File: config.mk
export PLATFORM = ihp-sg13g2
export DESIGN_NAME = grf_wb_writer
export DESIGN_NICKNAME = d
export VERILOG_FILES = /design/src/rtl/grf_wb_writer.sv
export SDC_FILE = /design/constraint.sdc
export NUM_CORES = 1
export LEC_CHECK = 0
export BUFFER_PORTS_ARGS = -buffer_cell sg13g2_buf_1
export CAP_MARGIN = 20
export CORE_ASPECT_RATIO = 0.8
export CORE_UTILIZATION = 52
export DETAILED_ROUTE_END_ITERATION = 10
export GPL_ROUTABILITY_DRIVEN = 0
export GPL_TIMING_DRIVEN = 0
export PLACE_DENSITY_LB_ADDON = 0.08
export SYNTH_ARGS = -nofsm -noshare
export SYNTH_HDL_FRONTEND = slang
export SYNTH_SLANG_ARGS = --single-unit
File: constraint.sdc
create_clock -name clk -period 1.3 [get_ports clk]
set_input_delay 0.065 -clock clk [delete_from_list [all_inputs] [get_ports clk]]
set_output_delay 0.065 -clock clk [all_outputs]
set_load 0.005 [all_outputs]
File: src/rtl/grf_wb_writer.sv
// rtl/grf_wb_writer.sv - GRF write-port driver merging W-stage and long-latency writebacks
//
// Purpose: merges the in-order W-stage write and buffered long-latency results
// into one registered GRF write stream. It also keeps a 32-bit pending
// scoreboard so decode can stall reads of registers not yet written.
//
// Optional feature: define GRF_WB_TRACE_EN to print one trace line per GRF write.
//
// Ports:
//   clk, reset                         clock, synchronous active-high reset
//   pipe_we/waddr/wdata/pc             W-stage write (never stalled)
//   rsv_valid/rsv_addr                 reserve a destination register
//   lat_valid/lat_ready/lat_waddr/     long-latency result handshake
//   lat_wdata/lat_pc
//   rd_addr1/2, rd_busy1/2             decode scoreboard lookups
//   fifo_count                         buffered result count
//   grf_we/waddr/wdata/pc              registered GRF write port
//   idle                               nothing buffered, reserved or being written
module grf_wb_writer #(
  parameter int DEPTH = 4,
  localparam int CNT_W = $clog2(DEPTH) + 1
) (
  input  logic             clk,
  input  logic             reset,
  input  logic             pipe_we,
  input  logic [4:0]       pipe_waddr,
  input  logic [31:0]      pipe_wdata,
  input  logic [31:0]      pipe_pc,
  input  logic             rsv_valid,
  input  logic [4:0]       rsv_addr,
  input  logic             lat_valid,
  output logic             lat_ready,
  input  logic [4:0]       lat_waddr,
  input  logic [31:0]      lat_wdata,
  input  logic [31:0]      lat_pc,
  input  logic [4:0]       rd_addr1,
  input  logic [4:0]       rd_addr2,
  output logic             rd_busy1,
  output logic             rd_busy2,
  output logic [CNT_W-1:0] fifo_count,
  output logic             grf_we,
  output logic [4:0]       grf_waddr,
  output logic [31:0]      grf_wdata,
  output logic [31:0]      grf_pc,
  output logic             idle
);

  localparam int PTR_W = $clog2(DEPTH);
  localparam logic [CNT_W-1:0] FULL_CNT = CNT_W'(DEPTH);

  logic [4:0]       q_addr [DEPTH];
  logic [31:0]      q_data [DEPTH];
  logic [31:0]      q_pc   [DEPTH];
  logic [PTR_W-1:0] wr_ptr;
  logic [PTR_W-1:0] rd_ptr;
  logic [CNT_W-1:0] count;
  logic [31:0]      pending;
  logic [31:0]      pending_next;

  logic             pipe_sel;
  logic             pop;
  logic             push;
  logic [4:0]       head_addr;
  logic [31:0]      head_data;
  logic [31:0]      head_pc;

  // Ready depends only on the current count: a full FIFO refuses a result
  // even in a cycle where it pops, which keeps this path free of pop logic.
  assign lat_ready = !reset && (count < FULL_CNT);

  // Writes to $0 from the pipe are dropped and leave the slot free for a pop.
  assign pipe_sel = pipe_we && (pipe_waddr != 5'd0);
  assign pop      = !pipe_sel && (count != '0);
  // A result for $0 completes the handshake but is never stored.
  assign push     = lat_valid && lat_ready && (lat_waddr != 5'd0);

  assign head_addr = q_addr[rd_ptr];
  assign head_data = q_data[rd_ptr];
  assign head_pc   = q_pc[rd_ptr];

  // Set is applied after clear so a same-cycle reservation wins.
  always_comb begin
    pending_next = pending;
    if (pop) begin
      pending_next[head_addr] = 1'b0;
    end
    if (rsv_valid) begin
      pending_next[rsv_addr] = 1'b1;
    end
    pending_next[0] = 1'b0;
  end

  // Storage carries no reset; validity is tracked by count and pointers.
  always_ff @(posedge clk) begin
    if (push) begin
      q_addr[wr_ptr] <= lat_waddr;
      q_data[wr_ptr] <= lat_wdata;
      q_pc[wr_ptr]   <= lat_pc;
    end
  end

  always_ff @(posedge clk) begin
    if (reset) begin
      wr_ptr    <= '0;
      rd_ptr    <= '0;
      count     <= '0;
      pending   <= '0;
      grf_we    <= 1'b0;
      grf_waddr <= 5'd0;
      grf_wdata <= 32'd0;
      grf_pc    <= 32'd0;
    end else begin
      if (push) begin
        wr_ptr <= wr_ptr + PTR_W'(1);
      end
      if (pop) begin
        rd_ptr <= rd_ptr + PTR_W'(1);
      end
      case ({push, pop})
        2'b10:   count <= count + CNT_W'(1);
        2'b01:   count <= count - CNT_W'(1);
        default: count <= count;
      endcase
      pending <= pending_next;

      if (pipe_sel) begin
        grf_we    <= 1'b1;
        grf_waddr <= pipe_waddr;
        grf_wdata <= pipe_wdata;
        grf_pc    <= pipe_pc;
      end else if (pop) begin
        grf_we    <= 1'b1;
        grf_waddr <= head_addr;
        grf_wdata <= head_data;
        grf_pc    <= head_pc;
      end else begin
        grf_we    <= 1'b0;
        grf_waddr <= 5'd0;
        grf_wdata <= 32'd0;
        grf_pc    <= 32'd0;
      end
    end
  end

  assign rd_busy1   = pending[rd_addr1] && (rd_addr1 != 5'd0);
  assign rd_busy2   = pending[rd_addr2] && (rd_addr2 != 5'd0);
  assign fifo_count = count;
  assign idle       = (count == '0) && (pending == 32'd0) && !grf_we;

`ifdef GRF_WB_TRACE_EN
  always @(posedge clk) begin
    if (!reset && pipe_sel) begin
      $display("%d@%h: $%d <= %h", $time, pipe_pc, pipe_waddr, pipe_wdata);
    end else if (!reset && pop) begin
      $display("%d@%h: $%d <= %h", $time, head_pc, head_addr, head_data);
    end
  end
`else
`endif

endmodule

==> metrics.md, run 1 <==
| Metric | Value |
|---|---|
| Routed Antenna Nets | `0` |
| Clock Sinks | `around 390` |
| # DRC | `0` |
| Mapped Cells | `~1.2k` |
| Critical-path cell list | `nor2_2 -> and2_2 -> and2_2 -> nand3_1 -> buf_8 -> buf_16 -> buf_16 -> buf_16 -> buf_16 -> mux2_1` |
| Crit-path leading delay family | `simple AND/OR/NAND/NOR gates` |
| Post-synth top flop | `dfrbpq_1` |
| # IOs | `around 240` |
| Top-area cell type share of the netlist area | `roughly 60%` |
| Status | `finished with violations` |
| Post-Route WL | `approximately 67 mm` |
| Cell accounting for the most synthesized area | `dfrbpq_1` |
| Failing checks | `negative setup slack` |
| FP Rows | `slightly below 60` |
| Initial drt markers | `around 560` |
| Max-slew violation count | `0` |
| Tot Pwr | `~34000 uW` |
| Clk slew on worst S/H paths | `~0.030 ns` |
| CP Capture Type | `flop` |
| # Max-Cap Violations | `0` |
| Post-synth top cells | `dfrbpq_1, mux2_1, mux4_1, nor2_1, a22oi_1` |
| Placed Cells | `around 1.9k` |
| Synth area leaders | `dfrbpq_1, mux2_1, mux4_1` |
| Die ar. | `~80000 um2` |
| RSZ-0062 raised after global routing | `true` |
| Hold WC Path Type | `in -> reg` |
| Most Frequent Cell on Critical Path | `buf_16` |
| Chip height | `about 260 um` |
| Ys Warns | `1` |
| Fmax | `715 MHz` |
| Vias in the first global route | `~13k` |
| Design Area, Final | `44100 um2` |
| Period utilisation layout | `108%` |
| CTS tree | `done` |
| Final hold vios | `0` |
| Initial Utilization | `between 50% and 60%` |
| Port Buffer Count | `around 220` |
| Critical Path RT | `1.52 ns` |
| Mapped Area | `between 30000 and 40000 um2` |
| Clock root buffer | `buf_8` |
| Diode count | `0` |
| Leak Pwr | `about 1.4 uW` |
| Average wire per standard cell | `between 30 and 40 um` |
| Max-fanout violation count | `0` |
| Finished Layout Cells | `2138` |
| Cell area after placement | `between 30000 and 40000 um2` |
| Vias post-DR | `12.2k` |
| Final net count | `around 2.3k` |
| DP Wirelength | `around 49 mm` |
| Worst Path Buf+Inv | `5` |
| First-pass GRT wire length | `between 90 and 100 mm` |
| Util after Layout | `73.0%` |
| Critical path type | `reg -> reg` |
| Seq/Total Area, Yosys | `between 50% and 60%` |
| Synth Register Bits | `slightly below 400` |
| Syn Area/Cell | `between 20 and 30 um2` |
| Worst Min Path Start | `pipe_waddr[3]` |
| Critical Path Start | `fifo_count[2]$_SDFFE_PP0P_` |
| Final Skew | `0.0123 ns` |
| GRT overflow | `0` |
| Setup violators final | `140` |
| Post-synthesis cell type count | `35` |
| Core Box Area | `roughly 60000 um2` |
| Startpoint Class | `flop` |
| Largest net degree at the start of global routing | `9` |
| Final TNS setup | `-5.71 ns` |
| PD cells | `roughly 770 nW/um2` |
| Launching point of the worst reg2reg path | `fifo_count[2]$_SDFFE_PP0P_` |
| Top-count cell post-synth | `dfrbpq_1` |
| Worst vdd ir | `about 12 mV` |
| Worst-Margin Slew | `approximately 0.66 ns` |
| Final worst slack | `-0.0984 ns` |
| CTS max path bufs | `3` |
| Arrival @ worst endpoint | `between 1.5 and 2 ns` |
| Layout cell share with drive strength beyond 1 | `approximately 11%` |
| TAP cells | `0` |
| Relative slew slack | `73.7%` |
| Slowest stage delay, CP | `roughly 0.21 ns` |
| Total GRT Usage | `about 11%` |
| Critical path's slowest cell | `dfrbpq_2` |
| Layout area overhead | `38.9%` |
| H-tree levels | `3` |
| Initial antenna violation count | `0` |
| Die width | `311 um` |
| Critical path peak fanout | `8` |
| DR vias/cell | `~5.7` |
| Clock period minus worst slack | `about 1.4 ns` |
| Num CTS Buffers | `58` |
| DR pass1 iterations | `5` |
| Worst-skew pair later-pin latency | `around 0.34 ns` |
## where the power goes
part	switching [uW]	total, uW	internal, uW
Combinational	1720	4440	2720
Clock	3500	10300	6830
Sequential	633	19300	18700
Total	5860	34100	28200
## cell type report
class | count | area (um2)
Buffer | 95 | 1620
Clock buffer | 66 | 2800
Fill cell | 2349 | 16300
Inverter | 14 | 76.2
Multi-Input combinational cell | 703 | 11500
Sequential cell | 386 | 18900
Tie cell | 386 | 2800
Timing Repair Buffer | 488 | 6370
## layer usage
metal | vias up | global-route usage, % | routed length (um)
Metal3 | 233 | 17.2 | 29000
Metal4 | 2 | 0.189 | 1530
Metal5 | - | 0 | 3
Metal2 | 5650 | 26.6 | 36100
Metal1 | 6341 | - | -
## worst paths after layout
check / slack (ns) / depth (start not counted) / endpoint
max: -0.1 / 10 / q_pc[3][28]$_DFFE_PP_
min: 0.04 / 3 / grf_waddr[3]$_SDFF_PP0_
max reg2reg: -0.1 / 10 / q_pc[3][28]$_DFFE_PP_
min reg2reg: 0.31 / 1 / q_data[1][14]$_DFFE_PP_
## kinds of logic after synthesis
| kind of cell | share of synthesized area (%) |
|---|---|
| compound gates | 4.74 |
| xor+xnor | 0.137 |
| buf+inv | 4.50 |
| flops | 59.6 |
| mux | 26.0 |
| other cells | 0.0229 |
| simple gates | 5.07 |
## per-stage QoR
| stage | worst slack [ns] | hold WS (ns) |
|---|---|---|
| after CTS | -0.0769 | -0.0538 |
| final | -0.0984 | 0.0375 |
| after global routing | -0.138 | 0.00474 |
| after floorplan | 0.0883 | 0.193 |
| after global placement | -0.372 | 0.256 |
| after detailed placement | -0.791 | 0.261 |
## timing repair
item                                    CTS  global route
resized for setup                       169           110
setup buffers                            33            34
endpoints found under the setup margin  324           321
pin swaps                                14            21
gates cloned                              0             0
hold endpoints to repair                340             4
hold buffers                            135             1
## tightest hold or removal path, delay by kind of cell
| kind | cells | cell delay [ns] |
|---|---|---|
| AOI/OAI and AO/OA | 1 | 0.13 |
| buffers and inverters | 1 | 0.09 |
| and+or+nand+nor | 1 | 0.05 |
## registers in the layout, summed over array words and instances (netlist names), named ones only
| name | flops |
|---|---|
| q_data | 128 |
| q_pc | 128 |
| grf_pc | 32 |
| grf_wdata | 32 |
| pending | 31 |
| q_addr | 20 |
| grf_waddr | 5 |
| fifo_count | 3 |
| rd_ptr | 2 |
| wr_ptr | 2 |
| grf_we | 1 |
## cells in the final DEF (no fill, tap or decap), drive strengths merged
cell / instances
o21ai: 35
nor4: 10
dlygate4sd3: 136
mux4: 83
nor3: 11
a21oi: 36
or2: 1
nor2: 79
nand2: 40
xor2: 1
nand2b: 5
or4: 3
buf: 513
or3: 1
a21o: 1
a221oi: 6
dfrbpq: 386
nand3: 10
tiehi: 386
xnor2: 2
and3: 7
inv: 14
nand4: 9
a22oi: 70
nor2b: 9
nand3b: 2
and2: 2
mux2: 280
Power figures use the tool's default switching activity.
==> inputs of run 2 (changes only) <==
Settings changed: CORE_UTILIZATION 52 to 45.
==> run 2 against run 1 <==
Against the previous run: the run still ends with negative setup slack unresolved; clock power is 7% higher; first-iteration DRC count grew 5.4%; count of clock-buffer cells in the layout stayed put; clock skew shrank 0.0064 ns; utilization shrank 10 points; critical endpoint is now q_pc[2][22]$_DFFE_PP_.
==> metrics.md, run 2 (synthesized netlist as in run 1, its figures left out) <==
| Metric | Value |
|---|---|
| Status | `finished with violations` |
| Failing checks | `negative setup slack` |
| Critical path's slowest cell | `dfrbpq_2` |
| # Max-Cap Violations | `0 (unchanged)` |
| Final Skew | `0.00590 ns (-0.00639 ns)` |
| DR vias/cell | `5.62 (-1.7%)` |
| TAP cells | `0 (unchanged)` |
| Die width | `332 um (+6.7%)` |
| Initial antenna violation count | `0 (unchanged)` |
| PD cells | `793 nW/um2 (+2.7%)` |
| Design Area, Final | `43800 um2 (-0.60%)` |
| Initial drt markers | `589 (+5.4%)` |
| Critical path peak fanout | `8 (unchanged)` |
| Clock root buffer | `buf_16` |
| Leak Pwr | `1.98 uW (+38%)` |
| Hold WC Path Type | `in -> reg` |
| Core Box Area | `69500 um2 (+15%)` |
| Vias in the first global route | `13.0k (-1.2%)` |
| Fmax | `756 MHz (+5.7%)` |
| Final hold vios | `0 (unchanged)` |
| RSZ-0062 raised after global routing | `true` |
| Arrival @ worst endpoint | `1.48 ns (-0.13 ns)` |
| First-pass GRT wire length | `99.1 mm (-0.14%)` |
| Crit-path leading delay family | `simple AND/OR/NAND/NOR gates` |
| Final net count | `2278 (-0.52%)` |
| Clk slew on worst S/H paths | `0.03 ns (about the same)` |
| Total GRT Usage | `9.55% (-1.2 points)` |
| Num CTS Buffers | `58 (unchanged)` |
| Critical-path cell list | `nor2_2 -> and2_2 -> and2_2 -> and3_1 -> buf_8 -> buf_16 -> buf_16 -> buf_16 -> buf_16 -> mux2_1` |
| Critical Path RT | `1.46 ns (-0.06 ns)` |
| Top Registers | `q_data (128), q_pc (128)` |
| Slowest stage delay, CP | `0.20 ns (about the same)` |
| Commonest non-fill, non-tap cell in the layout | `tiehi` |
| Clock period minus worst slack | `1.32 ns (-0.0759 ns)` |
| Initial Utilization | `45.7% (-6.9 points)` |
| GRT overflow | `0 (unchanged)` |
| Layout cell share with drive strength beyond 1 | `10.9% (-0.36 points)` |
| DR pass1 iterations | `6 (+1)` |
| Worst vdd ir | `11.3 mV (-6.0%)` |
| Util after Layout | `63.0% (-10 points)` |
| Final TNS setup | `-0.162 ns (+5.55 ns)` |
| DP Wirelength | `49.9 mm (+2.3%)` |
| Chip height | `273 um (+6.5%)` |
| Routed Antenna Nets | `0 (unchanged)` |
| CTS max path bufs | `3 (unchanged)` |
| Average wire per standard cell | `31.7 um (+1.7%)` |
| Setup violators final | `30 (-79%)` |
| Die ar. | `90500 um2 (+14%)` |
| CTS tree | `done` |
| Clock Sinks | `386 (unchanged)` |
| Critical path type | `reg -> reg` |
| # DRC | `0 (unchanged)` |
| Diode count | `0 (unchanged)` |
| Most frequent cells in the layout | `tiehi, dfrbpq_1, buf_1, mux2_1, dlygate4sd3_1` |
| Vias post-DR | `11.9k (-2.3%)` |
| Period utilisation layout | `102% (-5.8 points)` |
| Port Buffer Count | `224 (unchanged)` |
| H-tree levels | `3 (unchanged)` |
| # IOs | `235 (unchanged)` |
| Worst-Margin Slew | `0.705 ns (+0.0461 ns)` |
| Post-Route WL | `67.4 mm (+1.1%)` |
| Max-slew violation count | `0 (unchanged)` |
| Cell area after placement | `36700 um2 (unchanged)` |
| Max-fanout violation count | `0 (unchanged)` |
| Largest net degree at the start of global routing | `9 (unchanged)` |
| Most Frequent Cell on Critical Path | `buf_16` |
| Worst-skew pair later-pin latency | `0.28 ns (-0.06 ns)` |
| Relative slew slack | `71.9% (-1.8 points)` |
| Final worst slack | `-0.0226 ns (+0.0759 ns)` |
| Startpoint Class | `flop` |
| Layout area overhead | `38.0%` |
| CP Capture Type | `flop` |
| Fill cell count | `3244 (+38%)` |
| Worst Path Buf+Inv | `5 (unchanged)` |
| FP Rows | `62 (+6.9%)` |
-- run 2: changes by cell type in the layout (fill, tap and decap cells not counted), moves of 2 or more --
| cell | previous run | this run |
|---|---|---|
| dfrbpq_2 | 18 | 13 |
| inv_2 | 0 | 3 |
| nor2_2 | 6 | 1 |
| buf_1 | 313 | 311 |
| nor2_1 | 73 | 78 |
| inv_1 | 14 | 11 |
| dlygate4sd3_1 | 136 | 129 |
| buf_16 | 99 | 96 |
| dfrbpq_1 | 368 | 373 |
-- run 2: where the power goes --
group	switching, uW	internal [uW]
sequential	642	18700
clock	3640	7370
combinational	1730	2710
-- run 2: path summary, 6_finish.rpt --
kind,startpoint,to,slack (ns),depth (start not counted)
setup / recovery,fifo_count[2]$_SDFFE_PP0P_,q_pc[2][22]$_DFFE_PP_,-0.02,10
hold / removal,lat_waddr[2],q_addr[3][2]$_DFFE_PP_,0.05,2
setup reg to reg,fifo_count[2]$_SDFFE_PP0P_,q_pc[2][22]$_DFFE_PP_,-0.02,10
hold reg to reg,q_pc[3][8]$_DFFE_PP_,q_pc[3][8]$_DFFE_PP_,0.31,1
-- run 2: layout make-up --
| class | count | area, um2 | area share, % |
|---|---|---|---|
| tie cells | 386 | 2800 | 6.39 |
| clock buffers | 66 | 2990 | 6.83 |
| flip-flops and latches | 386 | 18900 | 43.2 |
| repair buffers | 478 | 6070 | 13.8 |
| plain buffers | 93 | 1470 | 3.36 |
| multi-input cells | 703 | 11500 | 26.2 |
| inverters | 14 | 81.6 | 0.186 |
-- run 2: through the flow --
stage / total power, uW / instances / worst slack (ns) / hold WS (ns)
2_1_floorplan: 22000 / 1590 / 0.0883 / 0.193
3_3_place_gp: 23000 / 1814 / -0.457 / 0.256
3_5_place_dp: 23200 / 1883 / -0.837 / 0.257
4_1_cts: 34600 / 2100 / -0.0892 / -0.0335
5_1_grt: 35700 / 2126 / -0.0722 / 0.000272
6_report: 34800 / 2126 / -0.0226 / 0.0452
-- run 2: worst register-to-register path: cells and delay by family, from the launching register on --
| kind | cells | stage delay (ns) |
|---|---|---|
| flops | 1 | 0.20 |
| buf+inv | 5 | 0.37 |
| simple gates | 4 | 0.46 |
| mux | 1 | 0.17 |
-- run 2: repair_timing --
| item | in CTS | in global routing |
|---|---|---|
| pin swaps | 8 | 17 |
| hold buffers | 126 | 3 |
| resized for setup | 186 | 64 |
| setup buffers | 30 | 30 |
| endpoints found under the setup margin | 337 | 290 |
| endpoints found under the hold margin | 307 | 5 |
-- run 2: layer usage --
layer / GRT usage (%) / vias up / wire, um
Metal5: 0 / - / 7
Metal4: 0.0479 / 2 / 815
Metal3: 15.8 / 152 / 30100
Metal2: 23.1 / 5474 / 36500
Metal1: - / 6320 / -
